[src/rtl/twiddle_pkg.sv]
// Shared types and angle reduction for the twiddle scheduler.
// Holds quadrant encoding, angle constants and the 9-bit angle reducer.
package twiddle_pkg;

    localparam int ANGLE_W     = 9;
    localparam int ANGLE_LIMIT = 360;
    localparam int QUARTER     = 90;
    localparam int ROM_IDX_W   = 7;

    typedef enum logic [1:0] {
        Q0 = 2'd0,
        Q1 = 2'd1,
        Q2 = 2'd2,
        Q3 = 2'd3
    } quadrant_t;

    typedef struct packed {
        quadrant_t              quad;
        logic [ROM_IDX_W-1:0]   idx;
        logic                   err;
    } reduced_t;

    function automatic reduced_t reduce_angle(input logic [ANGLE_W-1:0] angle);
        reduced_t r;
        r.quad = Q0;
        r.idx  = '0;
        r.err  = 1'b0;
        if (angle >= ANGLE_W'(ANGLE_LIMIT)) begin
            r.err = 1'b1;
        end else if (angle >= ANGLE_W'(3 * QUARTER)) begin
            r.quad = Q3;
            r.idx  = ROM_IDX_W'(angle - ANGLE_W'(3 * QUARTER));
        end else if (angle >= ANGLE_W'(2 * QUARTER)) begin
            r.quad = Q2;
            r.idx  = ROM_IDX_W'(angle - ANGLE_W'(2 * QUARTER));
        end else if (angle >= ANGLE_W'(QUARTER)) begin
            r.quad = Q1;
            r.idx  = ROM_IDX_W'(angle - ANGLE_W'(QUARTER));
        end else begin
            r.idx  = ROM_IDX_W'(angle);
        end
        return r;
    endfunction

endpackage

[src/rtl/twiddle_scheduler_rr_arbiter.sv]
// Round-robin arbiter: one-hot grant, priority starting after the last winner.
// Ports: clk, rst, req (request vector), advance (grant consumed), grant (one-hot).
module rr_arbiter #(
    parameter int N_REQ = 2,
    parameter int IDW   = $clog2(N_REQ)
) (
    input  logic             clk,
    input  logic             rst,
    input  logic [N_REQ-1:0] req,
    input  logic             advance,
    output logic [N_REQ-1:0] grant
);

    logic [IDW-1:0] last;
    logic [IDW-1:0] pos;
    logic [IDW-1:0] win;
    logic           found;

    // Scan from last+1 around the ring; first requester found wins.
    always_comb begin
        grant = '0;
        pos   = '0;
        found = 1'b0;
        for (int k = 1; k <= N_REQ; k++) begin
            pos = IDW'((int'(last) + k) % N_REQ);
            if (!found && req[pos]) begin
                grant[pos] = 1'b1;
                found      = 1'b1;
            end
        end
    end

    always_comb begin
        win = '0;
        for (int i = 0; i < N_REQ; i++) begin
            if (grant[i]) win = IDW'(i);
        end
    end

    // Pointer moves only when the grant is actually taken.
    always_ff @(posedge clk or posedge rst) begin
        if (rst) begin
            last <= IDW'(N_REQ - 1);
        end else if (advance && |grant) begin
            last <= win;
        end
    end

endmodule

[src/rtl/twiddle_scheduler.sv]
// Shares one quarter-wave sin/cos ROM among N_REQ requesters via a 2-stage pipe.
// Ports: clk, rst, req_valid/req_angle/req_ready (requests), rom_angle/rom_sin/
// rom_cos (external ROM), rsp_valid/rsp_ready/rsp_id/rsp_sin/rsp_cos/rsp_err.
module twiddle_scheduler
    import twiddle_pkg::*;
#(
    parameter int W     = 16,
    parameter int N_REQ = 2,
    parameter int IDW   = $clog2(N_REQ)
) (
    input  logic                     clk,
    input  logic                     rst,
    input  logic [N_REQ-1:0]         req_valid,
    input  logic [N_REQ*ANGLE_W-1:0] req_angle,
    output logic [N_REQ-1:0]         req_ready,
    output logic [ROM_IDX_W-1:0]     rom_angle,
    input  logic [W-1:0]             rom_sin,
    input  logic [W-1:0]             rom_cos,
    output logic                     rsp_valid,
    input  logic                     rsp_ready,
    output logic [IDW-1:0]           rsp_id,
    output logic [W:0]               rsp_sin,
    output logic [W:0]               rsp_cos,
    output logic                     rsp_err
);

    logic [N_REQ-1:0]     grant;
    logic                 s1_adv;
    logic                 s2_adv;
    logic                 take;

    logic                 s1_valid;
    logic [IDW-1:0]       s1_id;
    quadrant_t            s1_quad;
    logic [ROM_IDX_W-1:0] s1_idx;
    logic                 s1_err;

    logic [IDW-1:0]       sel_id;
    logic [ANGLE_W-1:0]   sel_angle;
    reduced_t             red;

    logic [W:0]           s_ext;
    logic [W:0]           c_ext;
    logic [W:0]           fix_sin;
    logic [W:0]           fix_cos;

    assign s2_adv = !rsp_valid || rsp_ready;
    assign s1_adv = !s1_valid || s2_adv;
    assign take   = |grant && s1_adv;

    // Held low in reset so nothing looks accepted while the pipe is cleared.
    assign req_ready = rst ? '0 : (grant & {N_REQ{s1_adv}});

    rr_arbiter #(
        .N_REQ (N_REQ),
        .IDW   (IDW)
    ) u_arb (
        .clk     (clk),
        .rst     (rst),
        .req     (req_valid),
        .advance (s1_adv),
        .grant   (grant)
    );

    always_comb begin
        sel_id    = '0;
        sel_angle = '0;
        for (int i = 0; i < N_REQ; i++) begin
            if (grant[i]) begin
                sel_id    = IDW'(i);
                sel_angle = req_angle[i*ANGLE_W +: ANGLE_W];
            end
        end
    end

    assign red = reduce_angle(sel_angle);

    always_ff @(posedge clk or posedge rst) begin
        if (rst) begin
            s1_valid <= 1'b0;
            s1_id    <= '0;
            s1_quad  <= Q0;
            s1_idx   <= '0;
            s1_err   <= 1'b0;
        end else if (s1_adv) begin
            s1_valid <= take;
            if (take) begin
                s1_id   <= sel_id;
                s1_quad <= red.quad;
                s1_idx  <= red.idx;
                s1_err  <= red.err;
            end
        end
    end

    assign rom_angle = s1_idx;

    assign s_ext = {1'b0, rom_sin};
    assign c_ext = {1'b0, rom_cos};

    always_comb begin
        fix_sin = s_ext;
        fix_cos = c_ext;
        unique case (s1_quad)
            Q0: begin
                fix_sin = s_ext;
                fix_cos = c_ext;
            end
            Q1: begin
                fix_sin = c_ext;
                fix_cos = -s_ext;
            end
            Q2: begin
                fix_sin = -s_ext;
                fix_cos = -c_ext;
            end
            Q3: begin
                fix_sin = -c_ext;
                fix_cos = s_ext;
            end
        endcase
        if (s1_err) begin
            fix_sin = '0;
            fix_cos = '0;
        end
    end

    always_ff @(posedge clk or posedge rst) begin
        if (rst) begin
            rsp_valid <= 1'b0;
            rsp_id    <= '0;
            rsp_sin   <= '0;
            rsp_cos   <= '0;
            rsp_err   <= 1'b0;
        end else if (s2_adv) begin
            rsp_valid <= s1_valid;
            if (s1_valid) begin
                rsp_id  <= s1_id;
                rsp_sin <= fix_sin;
                rsp_cos <= fix_cos;
                rsp_err <= s1_err;
            end
        end
    end

endmodule

[config.mk]
export PLATFORM = asap7
export DESIGN_NAME = twiddle_scheduler
export DESIGN_NICKNAME = d
export VERILOG_FILES = /design/src/rtl/twiddle_pkg.sv /design/src/rtl/twiddle_scheduler_rr_arbiter.sv /design/src/rtl/twiddle_scheduler.sv
export SDC_FILE = /design/constraint.sdc
export NUM_CORES = 1
export LEC_CHECK = 0
export BUFFER_PORTS_ARGS = -buffer_cell BUFx4_ASAP7_75t_R
export CAP_MARGIN = 10
export CORE_ASPECT_RATIO = 1.1
export CORE_MARGIN = 2
export CORE_UTILIZATION = 51
export CORNER = TC
export DETAILED_ROUTE_END_ITERATION = 12
export PLACE_DENSITY = 0.77
export SETUP_SLACK_MARGIN = 20.0
export SYNTH_ARGS = -nofsm -noshare
export SYNTH_HDL_FRONTEND = slang
export SYNTH_SLANG_ARGS = --single-unit
[constraint.sdc]
# times in ps, capacitances in fF
create_clock -name clk -period 995 [get_ports clk]
set_input_delay 49.75 -clock clk [delete_from_list [all_inputs] [get_ports clk]]
set_output_delay 49.75 -clock clk [all_outputs]
set_load 2 [all_outputs]
## Word level (Yosys, flattened, before mapping)

Cells that the tools add are included.

- Output and inout port bits: 46
- Register bits: 50
- Word-level logic and storage cells: 69

- Add/subtract/negate cells: 7
- Multiplexer cells: 25
- Reduce and logical (&&, ||, !) cells: 13
- Order comparisons: 8
- Bitwise logic cells: 2
- Eq/ne operators: 3

Operators by type and width:

| cell | count |
|---|---|
| $pmux W17 S4 | 2 |
| $mux W9 | 5 |
| $mux W17 | 2 |
| $neg A16 Y17 | 2 |
| $ge A9 B9 Y1 const B | 2 |
| $mux W1 | 10 |
| $ge A9 B7 Y1 const B | 1 |
| $ge A9 B8 Y1 const B | 1 |
| $mux W7 | 1 |
| $sub A7 B4 Y7 const B | 1 |
| $sub A7 B6 Y7 const B | 1 |
| $sub A7 B7 Y7 const B | 1 |
| $mux W2 | 3 |
| $eq A2 B2 Y1 const B | 2 |
| $logic_and A1 B1 Y1 | 4 |
| $lt A1 B2 Y1 const B | 2 |
| $reduce_and A2 Y1 | 2 |
| $logic_not A1 Y1 | 3 |
| $add A1 B1 Y1 const B | 2 |
| $and A2 B2 Y2 | 1 |
| $demux W1 S1 | 2 |
| $eq A2 B1 Y1 const B | 1 |
| $ge A1 B1 Y1 const B | 2 |
| $logic_not A2 Y1 | 1 |
| other kinds (3) | 4 |

## Depth between registers and ports, before layout

Gate-level depths: netlist (run 1).

- Word-level depth: 15
- Mapped depth: 10
- Mapped depth without buffers: 8

## By module

From an unflattened synthesis (run 1), not the netlist that was laid out.

- Cell total of the unflattened synthesis: 562
- Area, all modules: 67.476 um^2

By module, submodules not included:

| module | seq. area each (um^2) | cells each | area an instance (um^2) | instances |
|---|---|---|---|---|
| twiddle_scheduler | 18.575 | 552 | 66.383 | 1 |
| rr_arbiter | 0.379 | 10 | 1.094 | 1 |

## Worst setup path before layout (run 1)

OpenSTA, ideal clock, no wires.

- Path kind: input to register
- From: in rom_sin[4]
- To: reg rsp_sin[15]
- Slack: 627.5 ps
- Required time: 986.6 ps
- Setup time: 8.4 ps
- Stages on the path: 8
- Data arrival time: 359.0 ps
- Path through: OR5x1 OR3x1 OR3x1 OR3x1 OR3x1 AND2x2 AO222x2 AO22x2

- Longest elaborated chain between the ends: 3

Ends and longest elaborated chain:

| element | RTL line | source |
|---|---|---|
| start, declared | twiddle_scheduler.sv:17 | `input logic [W-1:0] rom_sin,` |
| $neg A16 Y17 | twiddle_scheduler.sv:114 | `fix_sin = -s_ext;` |
| $pmux W17 S4 | twiddle_scheduler.sv:104 | `unique case (s1_quad)` |
| $mux W17 | twiddle_scheduler.sv:122 | `if (s1_err) begin` |
| end signal, assigned | twiddle_scheduler.sv:139 | `rsp_sin <= fix_sin;` |
| end, declared | twiddle_scheduler.sv:22 | `output logic [W:0] rsp_sin,` |

Every way passes these cells.
A chain may end at the register's enable or synchronous reset.

## Final worst setup path (run 1)

- From: reg s1_quad[1]
- To: reg rsp_sin[7]

- Longest elaborated chain between the ends: 3
- Elaborated cells between the ends (all ways): 6
- Classes of those cells: 3 x eq/ne; 2 x mux; 1 x reduce/logical

Ends and longest elaborated chain:

| element | RTL line | source |
|---|---|---|
| start, declared | twiddle_scheduler.sv:34 | `quadrant_t s1_quad;` |
| start signal, assigned | twiddle_scheduler.sv:89 | `s1_quad <= red.quad;` |
| $eq A2 B2 Y1, or another cell as far along | twiddle_scheduler.sv:104 |  |
| $pmux W17 S4 * | twiddle_scheduler.sv:104 |  |
| $mux W17 * | twiddle_scheduler.sv:122 |  |

Every way passes the cells marked *; elsewhere a longest branch is shown, timed or not.

==> impl_metrics.json, run 1 <==
{
  "status": "completed",
  "wl_per_cell_um": 2.20,
  "routed-via-count": 5253,
  "grt_pass1_wl_mm": 2.40,
  "grt_usage_pct": 7.94,
  "drt_pass1_iterations": 4,
  "peakVddDrop_mv": 2.32,
  "viasPerCell": 7.52,
  "post-synth-top-area-cell": "DFFASRHQNx1",
  "cts_max_level": 2,
  "drtIter0Drc": 161,
  "slew_headroom_pct": 18.3,
  "grtUsagem3_pct": 16.6,
  "powerDensity_nw_per_um2": 4510,
  "finalSetupViolations": 0,
  "syn_area_um2": 62.4,
  "synthDistinctLibCells": 34,
  "hold_violations": 0,
  "required_ps": 1050,
  "start_util_pct": 52.5,
  "hold_depth": 2,
  "ys_warn_count": 1,
  "syn_to_final_growth_pct": 21.6,
  "n_antenna_cell": 0,
  "cp-start-kind": "flip-flop",
  "fin_area_um2": 75.9,
  "cts_resized": 0,
  "numCtsBuffers": 5,
  "criticalPathCategory": "reg2reg",
  "fin_skew_ps": 3.31,
  "timing.rr.start": "s1_quad[1]$_DFFE_PP0P_",
  "end_kind": "flip-flop",
  "drt_wl_total_mm": 1.54,
  "p_leak_nw": 53.1,
  "dieArea_um2": 227,
  "insertion_delay_ps": 59,
  "chipWidth_um": 14.5,
  "cts_tree": "built",
  "grt_overflow": 0,
  "root_buffer": "BUFx4",
  "hold_ws_ps": 4.70,
  "num-fill-cells": 645,
  "max_stage_delay_ps": 169,
  "rows": 42,
  "fmax_mhz": 2030,
  "fin_nets": 669,
  "cp-startpoint": "s1_quad[1]$_DFFE_PP0P_",
  "min_period_over_period_pct": 49.4,
  "ios": 101,
  "rsz0062_at_grt": "no",
  "hold_path.class": "in2reg",
  "numPortBuffers": 100,
  "path_max_fanout": 35,
  "critical_path.cell_chain": "INVx1 -> AND2x2 -> AO32x1 -> AO21x1 -> AO22x1",
  "cts.path.max_buffers": 2,
  "coreArea_um2": 119,
  "die_y_um": 15.6,
  "busiest_layer": "M2",
  "final_util_pct": 63.9,
  "hpwl_mm": 1.19,
  "crit_slowest_cell": "DFFASRHQNx1",
  "finalCriticalPeriod_ps": 492,
  "route.antenna.remaining_nets": 0,
  "cts.reportedPaths.clkPinSlew_ps": 27,
  "ys_seq_area_share_pct": 30.4,
  "ys_seq_elements": 50,
  "fin_setup_tns_ps": 0,
  "ctsHoldBuffers": 0,
  "slew_violations": 0,
  "drv_cap": 0,
  "globalplace.congestion": 0.565,
  "syn_avg_cell_area_um2": 0.127,
  "cts.sinks": 50,
  "remaining_drc_errors": 0,
  "min_from": "rsp_ready",
  "grtUsagem2_pct": 16.7,
  "power_mw": 0.342,
  "grt_max_degree": 53,
  "cts_setup_buffers": 0,
  "yosysTopAreaCellShare_pct": 30.4,
  "synth_area_leaders": "DFFASRHQNx1, AO21x1, AO32x1",
  "synthCells": 490,
  "ff2ff_path_depth": 5,
  "crit_arrival_ps": 547,
  "worstMarginPinSlew_ps": 261,
  "regArea_um2": 19.0,
  "drive_above_1_share_pct": 35.6,
  "placed_cell_area_um2": 74.9,
  "grt_pass1_vias": 4676,
  "use_m4_pct": 2.75,
  "multi_input_area_um2": 38.4
}
==> critical path: cells and delay by family, from the launching register on <==
kind                   cells  cell delay, ps
AO/OA/AOI/OAI              3              89
flip-flops                 1             169
AND/OR/NAND/NOR            1              71
buffers and inverters      1             151
==> cell type report <==
cell class / instances / area share (%)
Tie cell: 50 / 2.88
Clock buffer: 8 / 1.27
Sequential cell: 50 / 25.0
Inverter: 58 / 3.36
Timing Repair Buffer: 102 / 13.7
Multi-Input combinational cell: 347 / 50.6
Tap cell: 84 / 3.23
==> flip-flops by register name, indices dropped and copies added, names as in the netlist, 2 cells and up <==
register / count
rsp_cos: 17
rsp_sin: 17
s1_quad: 2
rom_angle: 7
==> routing by layer <==
metal	vias to the layer above	routed length [µm]	part of all wire [%]
M7	-	0	0
M6	0	0	0
M5	0	65	4.2
M4	67	162	11
M3	360	790	51
M2	2855	523	34
M1	1971	-	-
==> cell usage after synthesis <==
cell type	count
AND4x1	2
NAND2x1	26
AO32x1	24
DFFASRHQNx1	50
NAND3x1	1
AOI22x1	9
NOR2x1	11
INVx1	58
TIEHIx1	1
OA22x2	1
OR5x1	2
OAI22x1	5
OR4x1	6
AO22x1	17
XOR2x2	9
OA21x2	20
OAI21x1	17
OA211x2	14
AO221x1	8
BUFx2	34
AO222x2	5
AND3x1	18
AO33x2	1
AO21x1	54
OA31x2	2
AO22x2	1
NOR3x1	2
OR3x1	24
AOI21x1	11
XNOR2x2	17
OR2x2	10
AND2x2	25
AOI211x1	2
AO31x2	3
==> logic make-up (layout without fill, tap and decap cells) <==
group	count (synthesis)	count (layout)	share of synthesized area (%)
AOI/OAI and AO/OA	194	194	36.4
xor gates and xnor gates	26	26	6.68
DFF	50	50	30.4
other	1	50	0.0701
buffers and inverters	92	168	8.04
and+or+nand+nor	127	127	18.4
==> stage by stage <==
step | setup WS (ps) | std cells
finish | 503 | 699
global route | 491 | 699
detailed placement | 519 | 691
floorplan | 628 | 539
global placement | 525 | 691
CTS | 514 | 699
==> power breakdown <==
part,internal [mW],switching (mW)
Clock,0.0177,0.0189
Combinational,0.108,0.0978
Sequential,0.0862,0.0132
==> worst paths after layout <==
check	end	slack, ps
min in group asynchronous	rsp_sin[0]$_DFFE_PP0P_	43
max reg2reg	rsp_sin[7]$_DFFE_PP0P_	503
max in group asynchronous	u_arb.last$_DFFE_PP1P_	877
min reg2reg	rsp_sin[1]$_DFFE_PP0P_	56
max	rsp_sin[7]$_DFFE_PP0P_	503
min	rsp_valid$_DFFE_PP0P_	5
==> cells in the final DEF, fill, tap and decap left out, types with 8 or more instances in the layout <==
cell type	Yosys	routed
TIEHIx1	1	50
AND3x1	18	18
XOR2x2	9	9
NAND2x1	26	26
AND2x2	25	25
AO32x1	24	24
DFFASRHQNx1	50	50
OA211x2	14	14
NOR2x1	11	11
INVx1	58	57
AO21x1	54	54
OAI21x1	17	17
AO221x1	8	8
XNOR2x2	17	17
OA21x2	20	20
OR3x1	24	24
BUFx4	0	105
AOI22x1	9	9
AOI21x1	11	11
OR2x2	10	10
AO22x1	17	17
Note: power is estimated with default switching activity, not from simulation.
==> run 2, diff against run 1 <==
--- a/config.mk
+++ b/config.mk
@@ -5,6 +5,7 @@
 export SDC_FILE = /design/constraint.sdc
 export NUM_CORES = 1
 export LEC_CHECK = 0
+export ABC_AREA = 1
 export BUFFER_PORTS_ARGS = -buffer_cell BUFx4_ASAP7_75t_R
 export CAP_MARGIN = 10
 export CORE_ASPECT_RATIO = 1.1
@@ -12,7 +13,7 @@
 export CORE_UTILIZATION = 51
 export CORNER = TC
 export DETAILED_ROUTE_END_ITERATION = 12
-export PLACE_DENSITY = 0.77
+export PLACE_DENSITY = 0.76
 export SETUP_SLACK_MARGIN = 20.0
 export SYNTH_ARGS = -nofsm -noshare
 export SYNTH_HDL_FRONTEND = slang
==> constraint.sdc (replaced) <==
# times in ps, capacitances in fF
create_clock -name clk -period 460 [get_ports clk]
set_input_delay 23 -clock clk [delete_from_list [all_inputs] [get_ports clk]]
set_output_delay 23 -clock clk [all_outputs]
set_load 2 [all_outputs]
==> impl_metrics.json, run 2 <==
{
  "regToRegSetupSlack_ps": 75,
  "ys_warn_count": 1,
  "yosysTopAreaCellShare_pct": 26.8,
  "placed_cell_area_um2": 85.0,
  "r2r_end": "rom_angle[1]$_DFFE_PP0P_",
  "numCtsBuffers": 5,
  "critical_path.most_common_cell": "OAI21x1",
  "required_ps": 501,
  "path_max_fanout": 9,
  "hold_path.class": "in2reg",
  "die_y_um": 16.4,
  "syn_area_um2": 70.8,
  "synth_area_leaders": "DFFASRHQNx1, OAI21x1, NOR2x1",
  "wl_per_cell_um": 1.96,
  "coreArea_um2": 136,
  "syn_avg_cell_area_um2": 0.121,
  "grt_pass1_wl_mm": 2.63,
  "setup_slack_ps": 74.9,
  "route.antenna.remaining_nets": 0,
  "hpwl_mm": 1.35,
  "post-synth-top-area-cell": "DFFASRHQNx1",
  "start_util_pct": 52.1,
  "ff2ff_path_depth": 10,
  "synth_ff_type": "DFFASRHQNx1",
  "min_period_over_period_pct": 83.7,
  "ios": 101,
  "chipWidth_um": 15.2,
  "async_reset_ff_share_pct": 100,
  "slew_violations": 0,
  "globalplace.congestion": 0.553,
  "worstMarginPinSlew_ps": 201,
  "ys_seq_elements": 50,
  "p_leak_nw": 59.1,
  "num-fill-cells": 811,
  "insertion_delay_ps": 60,
  "fin_skew_ps": 5.00,
  "root_buffer": "BUFx4",
  "hold_depth": 3,
  "grt_usage_pct": 8.00,
  "viasPerCell": 6.66,
  "crit_arrival_ps": 427,
  "grt_max_degree": 52,
  "drive_above_1_share_pct": 29.1,
  "numPortBuffers": 100,
  "cts.sinks": 50,
  "min_from": "req_angle[9]",
  "wl_m2_um": 564,
  "drtIter0Drc": 57,
  "hold_ws_ps": 5.60,
  "cp-startpoint": "u_arb.last$_DFFE_PP1P_",
  "slew_headroom_pct": 37.2,
  "dp_slack_ps": 59.8,
  "fin_setup_tns_ps": 0,
  "drt_pass1_iterations": 3,
  "drv_cap": 0,
  "rows": 45,
  "synthDistinctLibCells": 34,
  "wl_m4_um": 136,
  "layout_common_cells": "INVx1, BUFx4, OAI21x1",
  "status": "completed",
  "fin_area_um2": 85.9,
  "remaining_drc_errors": 0,
  "path_buf_inv": 2,
  "cts_tree": "built",
  "wl_m3_um": 852,
  "cts.path.max_buffers": 2,
  "n_antenna_cell": 0,
  "finalCriticalPeriod_ps": 385,
  "hold_violations": 0,
  "end_kind": "flip-flop",
  "cpLargestDelayFamily": "compound AO/OA/AOI/OAI gates",
  "synthTopCellsByCount": "INVx1, OAI21x1, NOR2x1",
  "rsz0062_at_grt": "no",
  "final_common_cell": "INVx1",
  "multi_input_area_um2": 45.1,
  "routed-via-count": 5480,
  "cts.reportedPaths.clkPinSlew_ps": 30,
  "regArea_um2": 19.0,
  "grt_overflow": 0,
  "cp-start-kind": "flip-flop",
  "ys_seq_area_share_pct": 26.8,
  "fmax_mhz": 2600,
  "critical_path.cell_chain": "OAI21x1 -> BUFx3 -> NOR2x1 -> NOR2x1 -> AND3x1 -> AOI21x1 -> INVx2 -> OAI21x1 -> XOR2x1 -> OAI21x1",
  "criticalPathCategory": "reg2reg",
  "crit_slowest_cell": "DFFASRHQNx1",
  "cts_max_level": 2,
  "crit_end": "rom_angle[1]$_DFFE_PP0P_",
  "final_util_pct": 63.2,
  "synth_most_common_cell": "INVx1",
  "synthCells": 584,
  "finalSetupViolations": 0,
  "cp_num_cells": 10,
  "drt_wl_total_mm": 1.62,
  "syn_to_final_growth_pct": 21.3,
  "powerDensity_nw_per_um2": 10200,
  "fin_nets": 787,
  "peakVddDrop_mv": 5.24,
  "grt_pass1_vias": 5408,
  "max_stage_delay_ps": 70,
  "dieArea_um2": 249,
  "maxUsedRoutingLayer": "M7",
  "timing.rr.start": "u_arb.last$_DFFE_PP1P_"
}
run 2: cell count changes after synthesis, moves of 21 or more:
cell	previous run	this run
OAI21x1	17	75
INVx1	58	109
NOR2x1	11	61
AO21x1	54	19
NAND2x1	26	59
AO32x1	24	3
run 2: stage by stage:
| step | total power, mW | instances |
|---|---|---|
| 2_1_floorplan | 0.659 | 633 |
| 4_1_cts | 0.881 | 823 |
| 5_1_grt | 0.912 | 823 |
| 6_report | 0.875 | 823 |
| 3_5_place_dp | 0.816 | 813 |
| 3_3_place_gp | 0.810 | 813 |
run 2: area by class of cell:
cell class                      count  area share [%]
Multi-Input combinational cell    400            52.5
Tap cell                           90            3.06
Tie cell                           50            2.55
Inverter                          112            5.81
Sequential cell                    50            22.1
Timing Repair Buffer              113            13.2
Clock inverter                      2           0.187
Clock buffer                        6           0.679
run 2: what timing repair did:
action / 4_1_cts / 5_1_grt
endpoints found under the hold margin: 1 / 0
setup buffers: 0 / 0
gates resized for setup: 0 / 0
hold buffers: 2 / 0
run 2: per-layer routing:
layer	track usage, %	vias to the layer above
M3	17.9	273
M4	2.27	57
M6	0.0252	2
M1	-	2160
M2	16.1	2986
M7	0.0920	-
M5	2.08	2
run 2: cells by family after synthesis:
group	share of synthesized area [%]
flip-flops	26.8
AO/OA/AOI/OAI	33.1
AND/OR/NAND/NOR	24.7
other	0.0618
XOR/XNOR	5.91
buffers and inverters	9.48
run 2: worst min-delay path: cells and delay by family:
| kind | cells | cell delay, ps |
|---|---|---|
| AOI/OAI and AO/OA | 2 | 39 |
| buffers and inverters | 1 | 22 |
run 2: how the worst min path moves through the flow:
stage | to | slack [ps]
5_1_grt | rom_angle[0]$_DFFE_PP0P_ | 3
3_3_place_gp | rsp_valid$_DFFE_PP0P_ | 43
2_1_floorplan | rsp_valid$_DFFE_PP0P_ | 20
3_5_place_dp | rsp_valid$_DFFE_PP0P_ | 44
6_report | rom_angle[0]$_DFFE_PP0P_ | 6
4_1_cts | rom_angle[0]$_DFFE_PP0P_ | 4
run 2: where the power goes:
group | internal, mW | switching [mW]
clock network | 0.0239 | 0.0423
registers | 0.205 | 0.0379
logic | 0.257 | 0.309
total | 0.485 | 0.389
